File: src/rtl/key_led_pkg.sv
// key_led_pkg: shared definitions for the key/LED peripheral.
//   - LED mode encodings (2 bits per channel)
//   - clog2_w(): counter width helper, minimum 1 bit
//   - led_sel(): per-channel LED drive selection from mode and shared sources
package key_led_pkg;

  localparam logic [1:0] LED_OFF   = 2'b00;
  localparam logic [1:0] LED_ON    = 2'b01;
  localparam logic [1:0] LED_BLINK = 2'b10;
  localparam logic [1:0] LED_PWM   = 2'b11;

  // Bits needed to hold the values 0..value-1 (at least 1).
  function automatic int clog2_w(input int value);
    int w;
    w = 1;
    for (int i = 1; i < 31; i++) begin
      if ((1 << i) < value) w = i + 1;
    end
    return w;
  endfunction

  function automatic logic led_sel(input logic [1:0] mode,
                                   input logic       phase,
                                   input logic       pwm_on);
    logic lit;
    case (mode)
      LED_OFF:   lit = 1'b0;
      LED_ON:    lit = 1'b1;
      LED_BLINK: lit = phase;
      default:   lit = pwm_on;
    endcase
    return lit;
  endfunction

endpackage

File: src/rtl/key_led_io_debounce.sv
// key_debounce: one key channel.
//   2-flop synchroniser, debounce counter, registered press/release pulses.
//   Optional auto-repeat (macro KEY_LED_AUTOREPEAT_EN): extra press pulses
//   while the debounced key stays held.
// Ports:
//   clk, rst_n   clock, asynchronous active-low reset
//   key_in       raw key pin, 0 = pressed
//   key_level    debounced level, 0 = pressed
//   key_press    1-cycle pulse on debounced press (and on each repeat)
//   key_release  1-cycle pulse on debounced release
module key_debounce
  import key_led_pkg::*;
#(
  parameter int DB_CYCLES     = 2000000,
  parameter int REPEAT_DELAY  = 50000000,
  parameter int REPEAT_PERIOD = 10000000
) (
  input  logic clk,
  input  logic rst_n,
  input  logic key_in,
  output logic key_level,
  output logic key_press,
  output logic key_release
);

  localparam int              CW      = clog2_w(DB_CYCLES);
  localparam logic [CW-1:0]   DB_LAST = CW'(DB_CYCLES - 1);

  logic          sync1_reg, sync2_reg;
  logic          level_reg, press_reg, release_reg;
  logic [CW-1:0] cnt_reg;
  logic          accept;
  logic          repeat_fire;

  // The synchronised input has differed from the level for DB_CYCLES cycles.
  assign accept = (sync2_reg != level_reg) && (cnt_reg == DB_LAST);

  always_ff @(posedge clk or negedge rst_n) begin
    if (!rst_n) begin
      sync1_reg   <= 1'b1;
      sync2_reg   <= 1'b1;
      level_reg   <= 1'b1;
      cnt_reg     <= '0;
      press_reg   <= 1'b0;
      release_reg <= 1'b0;
    end else begin
      sync1_reg <= key_in;
      sync2_reg <= sync1_reg;
      if (sync2_reg == level_reg || cnt_reg == DB_LAST) cnt_reg <= '0;
      else                                              cnt_reg <= cnt_reg + CW'(1);
      if (accept) level_reg <= sync2_reg;
      // Pulses are registered alongside level_reg so they coincide with it.
      press_reg   <= (accept && !sync2_reg) || repeat_fire;
      release_reg <= accept && sync2_reg;
    end
  end

`ifdef KEY_LED_AUTOREPEAT_EN
  localparam int            HW = clog2_w(REPEAT_DELAY > REPEAT_PERIOD ? REPEAT_DELAY : REPEAT_PERIOD);
  localparam logic [HW-1:0] DELAY_LAST  = HW'(REPEAT_DELAY - 1);
  localparam logic [HW-1:0] PERIOD_LAST = HW'(REPEAT_PERIOD - 1);

  logic [HW-1:0] hold_reg;
  logic          first_done_reg;
  logic [HW-1:0] hold_target;

  assign hold_target = first_done_reg ? PERIOD_LAST : DELAY_LAST;
  // While held, accept can only mean a release, which suppresses a repeat.
  assign repeat_fire = !level_reg && !accept && (hold_reg == hold_target);

  always_ff @(posedge clk or negedge rst_n) begin
    if (!rst_n) begin
      hold_reg       <= '0;
      first_done_reg <= 1'b0;
    end else if (level_reg || accept) begin
      hold_reg       <= '0;
      first_done_reg <= 1'b0;
    end else if (hold_reg == hold_target) begin
      hold_reg       <= '0;
      first_done_reg <= 1'b1;
    end else begin
      hold_reg <= hold_reg + HW'(1);
    end
  end
`else
  assign repeat_fire = 1'b0;
`endif

  assign key_level   = level_reg;
  assign key_press   = press_reg;
  assign key_release = release_reg;

endmodule

File: src/rtl/key_led_io.sv
// key_led_io: N-channel key/LED peripheral.
//   Keys: per-channel debounce (key_debounce), sticky press flags.
//   LEDs: off / on / blink / PWM per channel, registered output.
//   Optional auto-repeat of key presses: define KEY_LED_AUTOREPEAT_EN.
// Ports:
//   clk, rst_n    clock, asynchronous active-low reset
//   key_in        raw key pins (0 = pressed)
//   key_level     debounced levels (0 = pressed)
//   key_press     1-cycle press pulses; key_release  1-cycle release pulses
//   evt_pending   sticky press flags; evt_clr  per-bit clear (set wins)
//   led_mode      2 bits per channel: 00 off, 01 on, 10 blink, 11 PWM
//   led_duty      shared PWM duty, applied at the PWM counter wrap
//   led_out       LED drive, 1 = lit
module key_led_io
  import key_led_pkg::*;
#(
  parameter int N_CH          = 8,
  parameter int DB_CYCLES     = 2000000,
  parameter int BLINK_HALF    = 25000000,
  parameter int PWM_BITS      = 8,
  parameter int REPEAT_DELAY  = 50000000,
  parameter int REPEAT_PERIOD = 10000000
) (
  input  logic                clk,
  input  logic                rst_n,
  input  logic [N_CH-1:0]     key_in,
  output logic [N_CH-1:0]     key_level,
  output logic [N_CH-1:0]     key_press,
  output logic [N_CH-1:0]     key_release,
  output logic [N_CH-1:0]     evt_pending,
  input  logic [N_CH-1:0]     evt_clr,
  input  logic [2*N_CH-1:0]   led_mode,
  input  logic [PWM_BITS-1:0] led_duty,
  output logic [N_CH-1:0]     led_out
);

  localparam int            BW         = clog2_w(BLINK_HALF);
  localparam logic [BW-1:0] BLINK_LAST = BW'(BLINK_HALF - 1);

  logic [BW-1:0]       blink_cnt_reg;
  logic                blink_phase_reg;
  logic [PWM_BITS-1:0] pwm_cnt_reg;
  logic [PWM_BITS-1:0] duty_shadow_reg;
  logic                pwm_on;
  logic [N_CH-1:0]     evt_reg;
  logic [N_CH-1:0]     led_out_reg;
  logic [N_CH-1:0]     led_next;

  assign pwm_on = pwm_cnt_reg < duty_shadow_reg;

  for (genvar gi = 0; gi < N_CH; gi++) begin : g_ch
    key_debounce #(
      .DB_CYCLES    (DB_CYCLES),
      .REPEAT_DELAY (REPEAT_DELAY),
      .REPEAT_PERIOD(REPEAT_PERIOD)
    ) u_db (
      .clk        (clk),
      .rst_n      (rst_n),
      .key_in     (key_in[gi]),
      .key_level  (key_level[gi]),
      .key_press  (key_press[gi]),
      .key_release(key_release[gi])
    );
    assign led_next[gi] = led_sel(led_mode[2*gi +: 2], blink_phase_reg, pwm_on);
  end

  always_ff @(posedge clk or negedge rst_n) begin
    if (!rst_n) begin
      blink_cnt_reg   <= '0;
      blink_phase_reg <= 1'b0;
      pwm_cnt_reg     <= '0;
      duty_shadow_reg <= '0;
      evt_reg         <= '0;
      led_out_reg     <= '0;
    end else begin
      if (blink_cnt_reg == BLINK_LAST) begin
        blink_cnt_reg   <= '0;
        blink_phase_reg <= ~blink_phase_reg;
      end else begin
        blink_cnt_reg <= blink_cnt_reg + BW'(1);
      end
      pwm_cnt_reg <= pwm_cnt_reg + PWM_BITS'(1);
      // Load the duty as the counter wraps so each period uses one duty value.
      if (pwm_cnt_reg == '1) duty_shadow_reg <= led_duty;
      evt_reg     <= (evt_reg & ~evt_clr) | key_press;
      led_out_reg <= led_next;
    end
  end

  assign evt_pending = evt_reg;
  assign led_out     = led_out_reg;

endmodule

File: config.mk
export PLATFORM = ihp-sg13g2
export DESIGN_NAME = key_led_io
export DESIGN_NICKNAME = d
export VERILOG_FILES = /design/src/rtl/key_led_pkg.sv /design/src/rtl/key_led_io_debounce.sv /design/src/rtl/key_led_io.sv
export SDC_FILE = /design/constraint.sdc
export NUM_CORES = 1
export LEC_CHECK = 0
export BUFFER_PORTS_ARGS = -buffer_cell sg13g2_buf_4
export CORE_ASPECT_RATIO = 1.25
export CORE_UTILIZATION = 54
export CTS_CLUSTER_SIZE = 7
export DETAILED_ROUTE_END_ITERATION = 16
export PLACE_DENSITY = 0.81
export SLEW_MARGIN = 30
export SYNTH_ARGS = -nofsm -noshare
export SYNTH_HDL_FRONTEND = slang
export SYNTH_HIERARCHICAL = 1
export SYNTH_SLANG_ARGS = --single-unit
File: constraint.sdc
create_clock -name clk -period 1.5 [get_ports clk]
set_input_delay 0.3 -clock clk [delete_from_list [all_inputs] [get_ports clk]]
set_output_delay 0.3 -clock clk [all_outputs]
set_load 0.005 [all_outputs]
==> out/qor.log, run 1 <==
INFO  cts            cts.root.buffer_cell=sg13g2_buf_8
INFO  place          place.gp.congestion=0.542
INFO  finish         layout-area-overhead-vs-synth=15.8%
INFO  run_status     run_status=finished, final reports clean
INFO  timing         totalNegativeSetupSlack=0ns
INFO  finish         multi_input_comb_area=0.00939mm²
INFO  die            initial_utilization=0.546
INFO  critical_path  crit-reg2reg-launch=g_ch[6].u_db/cnt_reg[0]$_DFF_PN0_
INFO  logic_synthesis yosysTopAreaCellShare=0.557
INFO  timing         max_freq=731MHz
INFO  cts            tritoncts_sink_count=266
INFO  critical_path  worst-r2r-cell-count=5
INFO  critical_path  cp_slowest_cell=sg13g2_or4_1
INFO  global_routing first_global_vias=9,779
INFO  logic_synthesis syn_inst=1,235
INFO  min_path       min_delay_worst_endpoint=g_ch[4].u_db/sync1_reg$_DFF_PN1_
INFO  routing        detailroute.via_count=9,902
INFO  min_path       holdCritPathClass=in2reg
INFO  global_routing initial_antenna_violation_count=0
INFO  global_routing gr-usage-all-layers=0.0823
INFO  cts            cts_tree=done
INFO  finish         largest_reg_flops=168
INFO  cts            cts_resized=0
INFO  die            core.rowCount=61
INFO  finish         drive_gt1_frac=0.129
INFO  routing        antenna_violating_nets_post_route=0
INFO  critical_path  worst_ep_required_time=1.66ns
INFO  routing        top_layer_used=Metal5
INFO  critical_path  r2r-end=g_ch[6].u_db/cnt_reg[18]$_DFF_PN0_
INFO  timing         final_hold_viol_count=0
INFO  timing         min_period_over_period=0.912
INFO  cts            postCtsSetupRepairBufs=0
INFO  place          io_buffer_count=81
INFO  routing        route.detailed.drc=0
INFO  logic_synthesis synthesis.area_per_instance=18.9µm²
INFO  power          power-per-cell-area=607mW/mm²
INFO  timing         rsz0062_at_grt=no
INFO  critical_path  cp_slowest_stage_delay=0.35ns
INFO  die            top_level_ports=82
INFO  timing         worst-slew-pin-transition=0.362ns
INFO  cts            clock_latency=0.30ns
INFO  timing         setup_ws=0.131ns
INFO  die            tap_cells=0
INFO  critical_path  worstPathArrival=1.53ns
INFO  logic_synthesis synth_area_leader_cell=sg13g2_dfrbpq_1
INFO  timing         final-setup-viol-count=0
INFO  die            die_area=0.0592mm²
INFO  cts            h-tree-depth=3
INFO  finish         n_fill_cell=2,022
INFO  place          place_hpwl=27.0mm
INFO  timing         clock_skew=0.00486ns
INFO  logic_synthesis yosys_register_bits=266
INFO  cts            postCtsHoldBufs=0
INFO  routing        total_iterations_of_the_first_detailed_routing_run=8
INFO  die            core=0.0428mm²
INFO  routing        wl_metal4=1.21mm
INFO  place          placement.setup.worst_slack=0.100ns
INFO  logic_synthesis synth.cell_area=0.0234mm²
INFO  logic_synthesis most_instantiated_flip_flop_cell_in_the_synthesis_netlist=sg13g2_dfrbpq_1
INFO  critical_path  setup.worst_path.class=reg2reg
INFO  logic_synthesis post_synth_main_area_contributors=sg13g2_dfrbpq_1, sg13g2_a221oi_1, sg13g2_xor2_1, sg13g2_nand4_1, sg13g2_xnor2_1
INFO  timing         maxSlewViolCount=0
INFO  finish         antenna-diode-count=0
INFO  die            die-width=221µm
INFO  power          vdd_drop_max=8870µV
INFO  routing        metal3_length=15.2mm
INFO  logic_synthesis netlist-cell-type-count=36
INFO  critical_path  kind_of_start_point_of_the_critical_path=register
INFO  routing        average_routed_wire_per_standard_cell=25.8µm
INFO  timing         finalHoldWorstSlack=0.112ns
INFO  flow_run       maxCapViolCount=0
INFO  die            chipHeight=268µm
INFO  timing         drv_fanout=0
INFO  min_path       number_of_cells_on_the_worst_hold_path=2
INFO  global_routing grt_start_max_net_pins=9
INFO  finish         finalCoreUtilization=0.632
INFO  logic_synthesis ys_warn_count=11
INFO  cts            numCtsBuffers=47
INFO  routing        drt_iter0_drc=689
INFO  cts            cts_max_path_buffers=3
INFO  critical_path  rrSetupSlack=0.13ns
INFO  finish         post_route_standard_cell_area_excluding_fillers=0.0271mm²
INFO  critical_path  ordered_cell_list_for_the_critical_path=nand4_1, or4_1, buf_4, or3_1, a221oi_1
INFO  critical_path  critical_path_peak_fanout=6
INFO  finish         regArea=0.0130mm²
INFO  min_path       hold_path_startpoint=key_in[4]
INFO  power          power.leakage=1170nW
INFO  logic_synthesis syn_nets=1,277
INFO  cts            clk_pin_slew_worst_paths=0.02ns
INFO  logic_synthesis fraction_of_the_yosys_area_taken_by_sequential_cells=0.557
INFO  timing         final_period_minus_worst_setup_slack=1.37ns
INFO  critical_path  endpoint_kind=register
INFO  routing        detail_route.vias_per_cell=6.92
INFO  timing         worst_slew_margin_rel=0.856
INFO  global_routing first_pass_grt_wire_length=61.1mm
INFO  routing        drt_wl_total=36.9mm
INFO  global_routing grt_overflow_total=0
INFO  place          placed_area=0.0250mm²
INFO  routing        route.layer.metal2.wl=20.5mm
INFO  finish         nNetsFinal=1,473
-- worst max path at each step --
stage / endpoint / cells past startpoint / slack [ns] / startpoint
5_1_grt: g_ch[3].u_db/cnt_reg[20]$_DFF_PN0_ / 7 / 0.006 / g_ch[3].u_db/cnt_reg[0]$_DFF_PN0_
3_3_place_gp: g_ch[1].u_db/cnt_reg[17]$_DFF_PN0_ / 5 / 0.18 / g_ch[1].u_db/cnt_reg[0]$_DFF_PN0_
4_1_cts: g_ch[1].u_db/cnt_reg[17]$_DFF_PN0_ / 5 / 0.11 / g_ch[1].u_db/cnt_reg[0]$_DFF_PN0_
6_report: g_ch[6].u_db/cnt_reg[18]$_DFF_PN0_ / 5 / 0.13 / g_ch[6].u_db/cnt_reg[0]$_DFF_PN0_
2_1_floorplan: g_ch[0].u_db/cnt_reg[18]$_DFF_PN0_ / 5 / 0.34 / g_ch[0].u_db/cnt_reg[0]$_DFF_PN0_
3_5_place_dp: g_ch[1].u_db/cnt_reg[17]$_DFF_PN0_ / 5 / 0.10 / g_ch[1].u_db/cnt_reg[0]$_DFF_PN0_
-- power by group --
| group | total (mW) | internal, mW | switching (mW) |
|---|---|---|---|
| Sequential | 9.72 | 9.66 | 0.0552 |
| Clock | 6.37 | 4.30 | 2.08 |
| Combinational | 0.343 | 0.153 | 0.191 |
| Total | 16.4 | 14.1 | 2.32 |
-- layout make-up --
class                           count  area share
Sequential cell                   266       0.482
Multi-Input combinational cell    838       0.347
Timing Repair Buffer              209      0.0825
Clock buffer                       49      0.0749
Inverter                           69      0.0139
-- kinds of logic after synthesis --
group,Yosys count,share of synthesized area
simple gates,538,0.232
flops,266,0.557
compound gates,165,0.0838
buf+inv,131,0.0408
xor+xnor,119,0.0739
mux,16,0.0124
-- worst max-delay path: cells and delay by family, from the launching register on --
family | cells | cell delay, ns
compound gates | 1 | 0.13
buf+inv | 1 | 0.12
flops | 1 | 0.23
simple gates | 3 | 0.75
-- per-stage QoR --
step	total power, mW	std cells
floorplan	9.89	1235
global placement	10.1	1382
detailed placement	10.1	1382
CTS	16.5	1431
global route	16.8	1431
finish	16.4	1431
-- cells in the mapped netlist (5+ instances only) --
| cell | instances |
|---|---|
| sg13g2_mux2_1 | 16 |
| sg13g2_nor2_2 | 5 |
| sg13g2_nand3_1 | 64 |
| sg13g2_nor4_1 | 26 |
| sg13g2_or2_1 | 8 |
| sg13g2_xor2_1 | 67 |
| sg13g2_buf_4 | 9 |
| sg13g2_or4_1 | 8 |
| sg13g2_nand4_1 | 74 |
| sg13g2_and4_1 | 20 |
| sg13g2_or3_2 | 8 |
| sg13g2_a221oi_1 | 73 |
| sg13g2_nor2b_1 | 19 |
| sg13g2_o21ai_1 | 57 |
| sg13g2_a21o_1 | 17 |
| sg13g2_nor2_1 | 36 |
| sg13g2_nand2b_1 | 15 |
| sg13g2_buf_1 | 26 |
| sg13g2_inv_1 | 69 |
| sg13g2_or3_1 | 41 |
| sg13g2_dfrbpq_1 | 266 |
| sg13g2_buf_2 | 26 |
| sg13g2_and2_1 | 43 |
| sg13g2_or4_2 | 8 |
| sg13g2_nor3_1 | 82 |
| sg13g2_nand2_1 | 67 |
| sg13g2_xnor2_1 | 52 |
| sg13g2_a21oi_1 | 17 |
| sg13g2_nor4_2 | 8 |
-- layout by cell type (no fill, tap or decap), types with 8 or more instances in the layout --
| cell | n |
|---|---|
| sg13g2_buf_1 | 107 |
| sg13g2_a21o_1 | 17 |
| sg13g2_nor4_2 | 8 |
| sg13g2_a21oi_1 | 17 |
| sg13g2_inv_1 | 69 |
| sg13g2_or4_2 | 8 |
| sg13g2_and2_1 | 43 |
| sg13g2_mux2_1 | 16 |
| sg13g2_nor2_1 | 35 |
| sg13g2_or3_2 | 8 |
| sg13g2_nor4_1 | 26 |
| sg13g2_nand2b_1 | 15 |
| sg13g2_nand4_1 | 74 |
| sg13g2_nand2_1 | 67 |
| sg13g2_nor2b_1 | 19 |
| sg13g2_or3_1 | 41 |
| sg13g2_or4_1 | 8 |
| sg13g2_o21ai_1 | 57 |
| sg13g2_buf_16 | 40 |
| sg13g2_buf_4 | 84 |
| sg13g2_xor2_1 | 67 |
| sg13g2_and4_1 | 20 |
| sg13g2_nand3_1 | 64 |
| sg13g2_a221oi_1 | 73 |
| sg13g2_buf_8 | 14 |
| sg13g2_buf_2 | 13 |
| sg13g2_or2_1 | 8 |
| sg13g2_xnor2_1 | 52 |
| sg13g2_dfrbpq_1 | 266 |
| sg13g2_nor3_1 | 82 |
-- per-layer routing --
layer / global-route usage / vias up
Metal1: - / 5127
Metal4: 0.00116 / 2
Metal2: 0.219 / 4515
Metal3: 0.118 / 258
Metal5: 0 / -
Power figures use the tool's default switching activity.
==> inputs of run 2 (changes only) <==
RECOVER_POWER = 100   (was default)
==> out/qor.log, run 2 (same netlist as run 1, synthesis figures left out) <==
INFO  critical_path  worst_ep_required_time=1.68ns [was 1.66 ns]
INFO  die            top_level_ports=82 [unchanged]
INFO  finish         drive_gt1_frac=0.0804 [was 0.129]
INFO  critical_path  critical_path_peak_fanout=8 [was 6]
INFO  die            tap_cells=0 [unchanged]
INFO  routing        antenna_violating_nets_post_route=0 [unchanged]
INFO  timing         final_period_minus_worst_setup_slack=1.39ns [was 1.37 ns]
INFO  min_path       holdCritPathClass=in2reg [unchanged]
INFO  place          io_buffer_count=81 [unchanged]
INFO  routing        total_iterations_of_the_first_detailed_routing_run=7 [was 8]
INFO  routing        drt_iter0_drc=618 [was 689]
INFO  global_routing grt_overflow_total=0 [unchanged]
INFO  power          power.leakage=1160nW [was 1170 nW]
INFO  power          p_total=16.4mW [about the same]
INFO  timing         max_freq=722MHz [was 731 MHz]
INFO  routing        detailroute.via_count=9,923 [was 9,902]
INFO  routing        average_routed_wire_per_standard_cell=25.7µm [was 25.8 µm]
INFO  finish         layout-area-overhead-vs-synth=15.2% [was 15.8%]
INFO  die            initial_utilization=0.546 [unchanged]
INFO  timing         totalNegativeSetupSlack=0ns [unchanged]
INFO  die            chipHeight=268µm [unchanged]
INFO  critical_path  setup.worst_path.class=reg2reg [unchanged]
INFO  finish         layout_common_cells=sg13g2_dfrbpq_1, sg13g2_buf_1, sg13g2_nor3_1, sg13g2_nand4_1, sg13g2_a221oi_1 [was sg13g2_dfrbpq_1, sg13g2_buf_1, sg13g2_buf_4, sg13g2_nor3_1, sg13g2_nand4_1]
INFO  finish         antenna-diode-count=0 [unchanged]
INFO  global_routing first_pass_grt_wire_length=61.1mm [unchanged]
INFO  die            die-width=221µm [unchanged]
INFO  cts            h-tree-depth=3 [unchanged]
INFO  critical_path  worstPathArrival=1.56ns [was 1.53 ns]
INFO  timing         final-setup-viol-count=0 [unchanged]
INFO  routing        detail_route.vias_per_cell=6.93 [was 6.92]
INFO  timing         min_period_over_period=0.924 [was 0.912]
INFO  cts            clk_pin_slew_worst_paths=0.02ns [about the same]
INFO  global_routing grt_start_max_net_pins=9 [unchanged]
INFO  run_status     run_status=finished, final reports clean [unchanged]
INFO  cts            cts_max_path_buffers=3 [unchanged]
INFO  cts            clock_latency=0.30ns [about the same]
INFO  finish         layout.cells.most_common=sg13g2_dfrbpq_1 [unchanged]
INFO  finish         largest_reg_flops=168 [unchanged]
INFO  routing        drt_wl_total=36.8mm [was 36.9 mm]
INFO  timing         worst-slew-pin-transition=0.415ns [was 0.362 ns]
INFO  critical_path  kind_of_start_point_of_the_critical_path=register [unchanged]
INFO  finish         nNetsFinal=1,473 [unchanged]
INFO  global_routing initial_antenna_violation_count=0 [unchanged]
INFO  cts            tritoncts_sink_count=266 [unchanged]
INFO  cts            postCtsHoldBufs=0 [unchanged]
INFO  power          power-per-cell-area=609mW/mm² [was 607 mW/mm²]
INFO  timing         worst_slew_margin_rel=0.835 [was 0.856]
INFO  timing         maxSlewViolCount=0 [unchanged]
INFO  place          place.gp.congestion=0.542 [unchanged]
INFO  power          vdd_drop_max=7550µV [was 8870 µV]
INFO  cts            cts_tree=done [unchanged]
INFO  min_path       number_of_cells_on_the_worst_hold_path=3 [was 2]
INFO  finish         finalCoreUtilization=0.629 [was 0.632]
INFO  critical_path  worst-r2r-cell-count=7 [was 5]
INFO  critical_path  endpoint_kind=register [unchanged]
INFO  place          place_hpwl=27.0mm [unchanged]
INFO  global_routing gr-usage-all-layers=0.0823 [unchanged]
INFO  flow_run       maxCapViolCount=0 [unchanged]
INFO  cts            numCtsBuffers=47 [unchanged]
INFO  routing        route.detailed.drc=0 [unchanged]
INFO  timing         drv_fanout=0 [unchanged]
INFO  die            core.rowCount=61 [unchanged]
INFO  timing         final_hold_viol_count=0 [unchanged]
INFO  timing         rsz0062_at_grt=no [unchanged]
INFO  die            core=0.0428mm² [unchanged]
INFO  cts            cts.root.buffer_cell=sg13g2_buf_8 [unchanged]
INFO  timing         clock_skew=0.00581ns [was 0.00486 ns]
INFO  global_routing first_global_vias=9,779 [unchanged]
INFO  finish         n_fill_cell=2,032 [was 2,022]
INFO  die            die_area=0.0592mm² [unchanged]
-- run 2: final cells by class --
class	instances	area, µm²	area share
clock buffers	49	2030	0.0753
repair buffers	209	2120	0.0786
inverters	69	376	0.0139
multi-input cells	838	9380	0.348
flip-flops and latches	266	13000	0.484
-- run 2: metrics by stage --
step | setup WS, ns | cells | instance area (µm²) | hold WS [ns]
floorplan | 0.336 | 1235 | 23400 | 0.184
global placement | 0.181 | 1382 | 25000 | 0.188
detailed placement | 0.100 | 1382 | 25000 | 0.185
CTS | 0.113 | 1431 | 27100 | 0.0890
global route | 0.00633 | 1431 | 26900 | 0.127
finish | 0.114 | 1431 | 26900 | 0.159
-- run 2: what timing repair did --
action | CTS | global route
setup endpoints to repair | 0 | 9
endpoints found under the hold margin | 0 | 0
setup buffers | 0 | 0
resized for setup | 0 | 1
-- run 2: worst paths after layout --
check / startpoint / end / slack (ns)
max: g_ch[0].u_db/cnt_reg[0]$_DFF_PN0_ / g_ch[0].u_db/cnt_reg[7]$_DFF_PN0_ / 0.11
min: led_mode[8] / led_out[4]$_DFF_PN0_ / 0.16
max reg2reg: g_ch[0].u_db/cnt_reg[0]$_DFF_PN0_ / g_ch[0].u_db/cnt_reg[7]$_DFF_PN0_ / 0.11
min reg2reg: g_ch[3].u_db/sync1_reg$_DFF_PN1_ / g_ch[3].u_db/sync2_reg$_DFF_PN1_ / 0.19
max in group asynchronous: rst_n / evt_pending[3]$_DFF_PN0_ / 0.49
min in group asynchronous: rst_n / blink_cnt_reg[15]$_DFF_PN0_ / 0.43
-- run 2: critical path: stages (launching register included) --
cell             delay [ns]
sg13g2_dfrbpq_1        0.23
sg13g2_nand4_1         0.18
sg13g2_buf_1           0.13
sg13g2_nor2_1          0.11
sg13g2_and4_1          0.23
sg13g2_buf_1           0.21
sg13g2_buf_8           0.13
sg13g2_nor3_1          0.04
-- run 2: power breakdown --
group | internal (mW) | total, mW | switching, mW
logic | 0.137 | 0.326 | 0.189
clock network | 4.30 | 6.37 | 2.07
registers | 9.66 | 9.72 | 0.0539
-- run 2: per-layer routing --
| layer | track usage | wire (µm) | vias to the layer above |
|---|---|---|---|
| Metal5 | 0 | 8 | - |
| Metal4 | 0.00116 | 1410 | 2 |
| Metal3 | 0.118 | 15200 | 275 |
| Metal2 | 0.219 | 20200 | 4519 |
| Metal1 | - | - | 5127 |
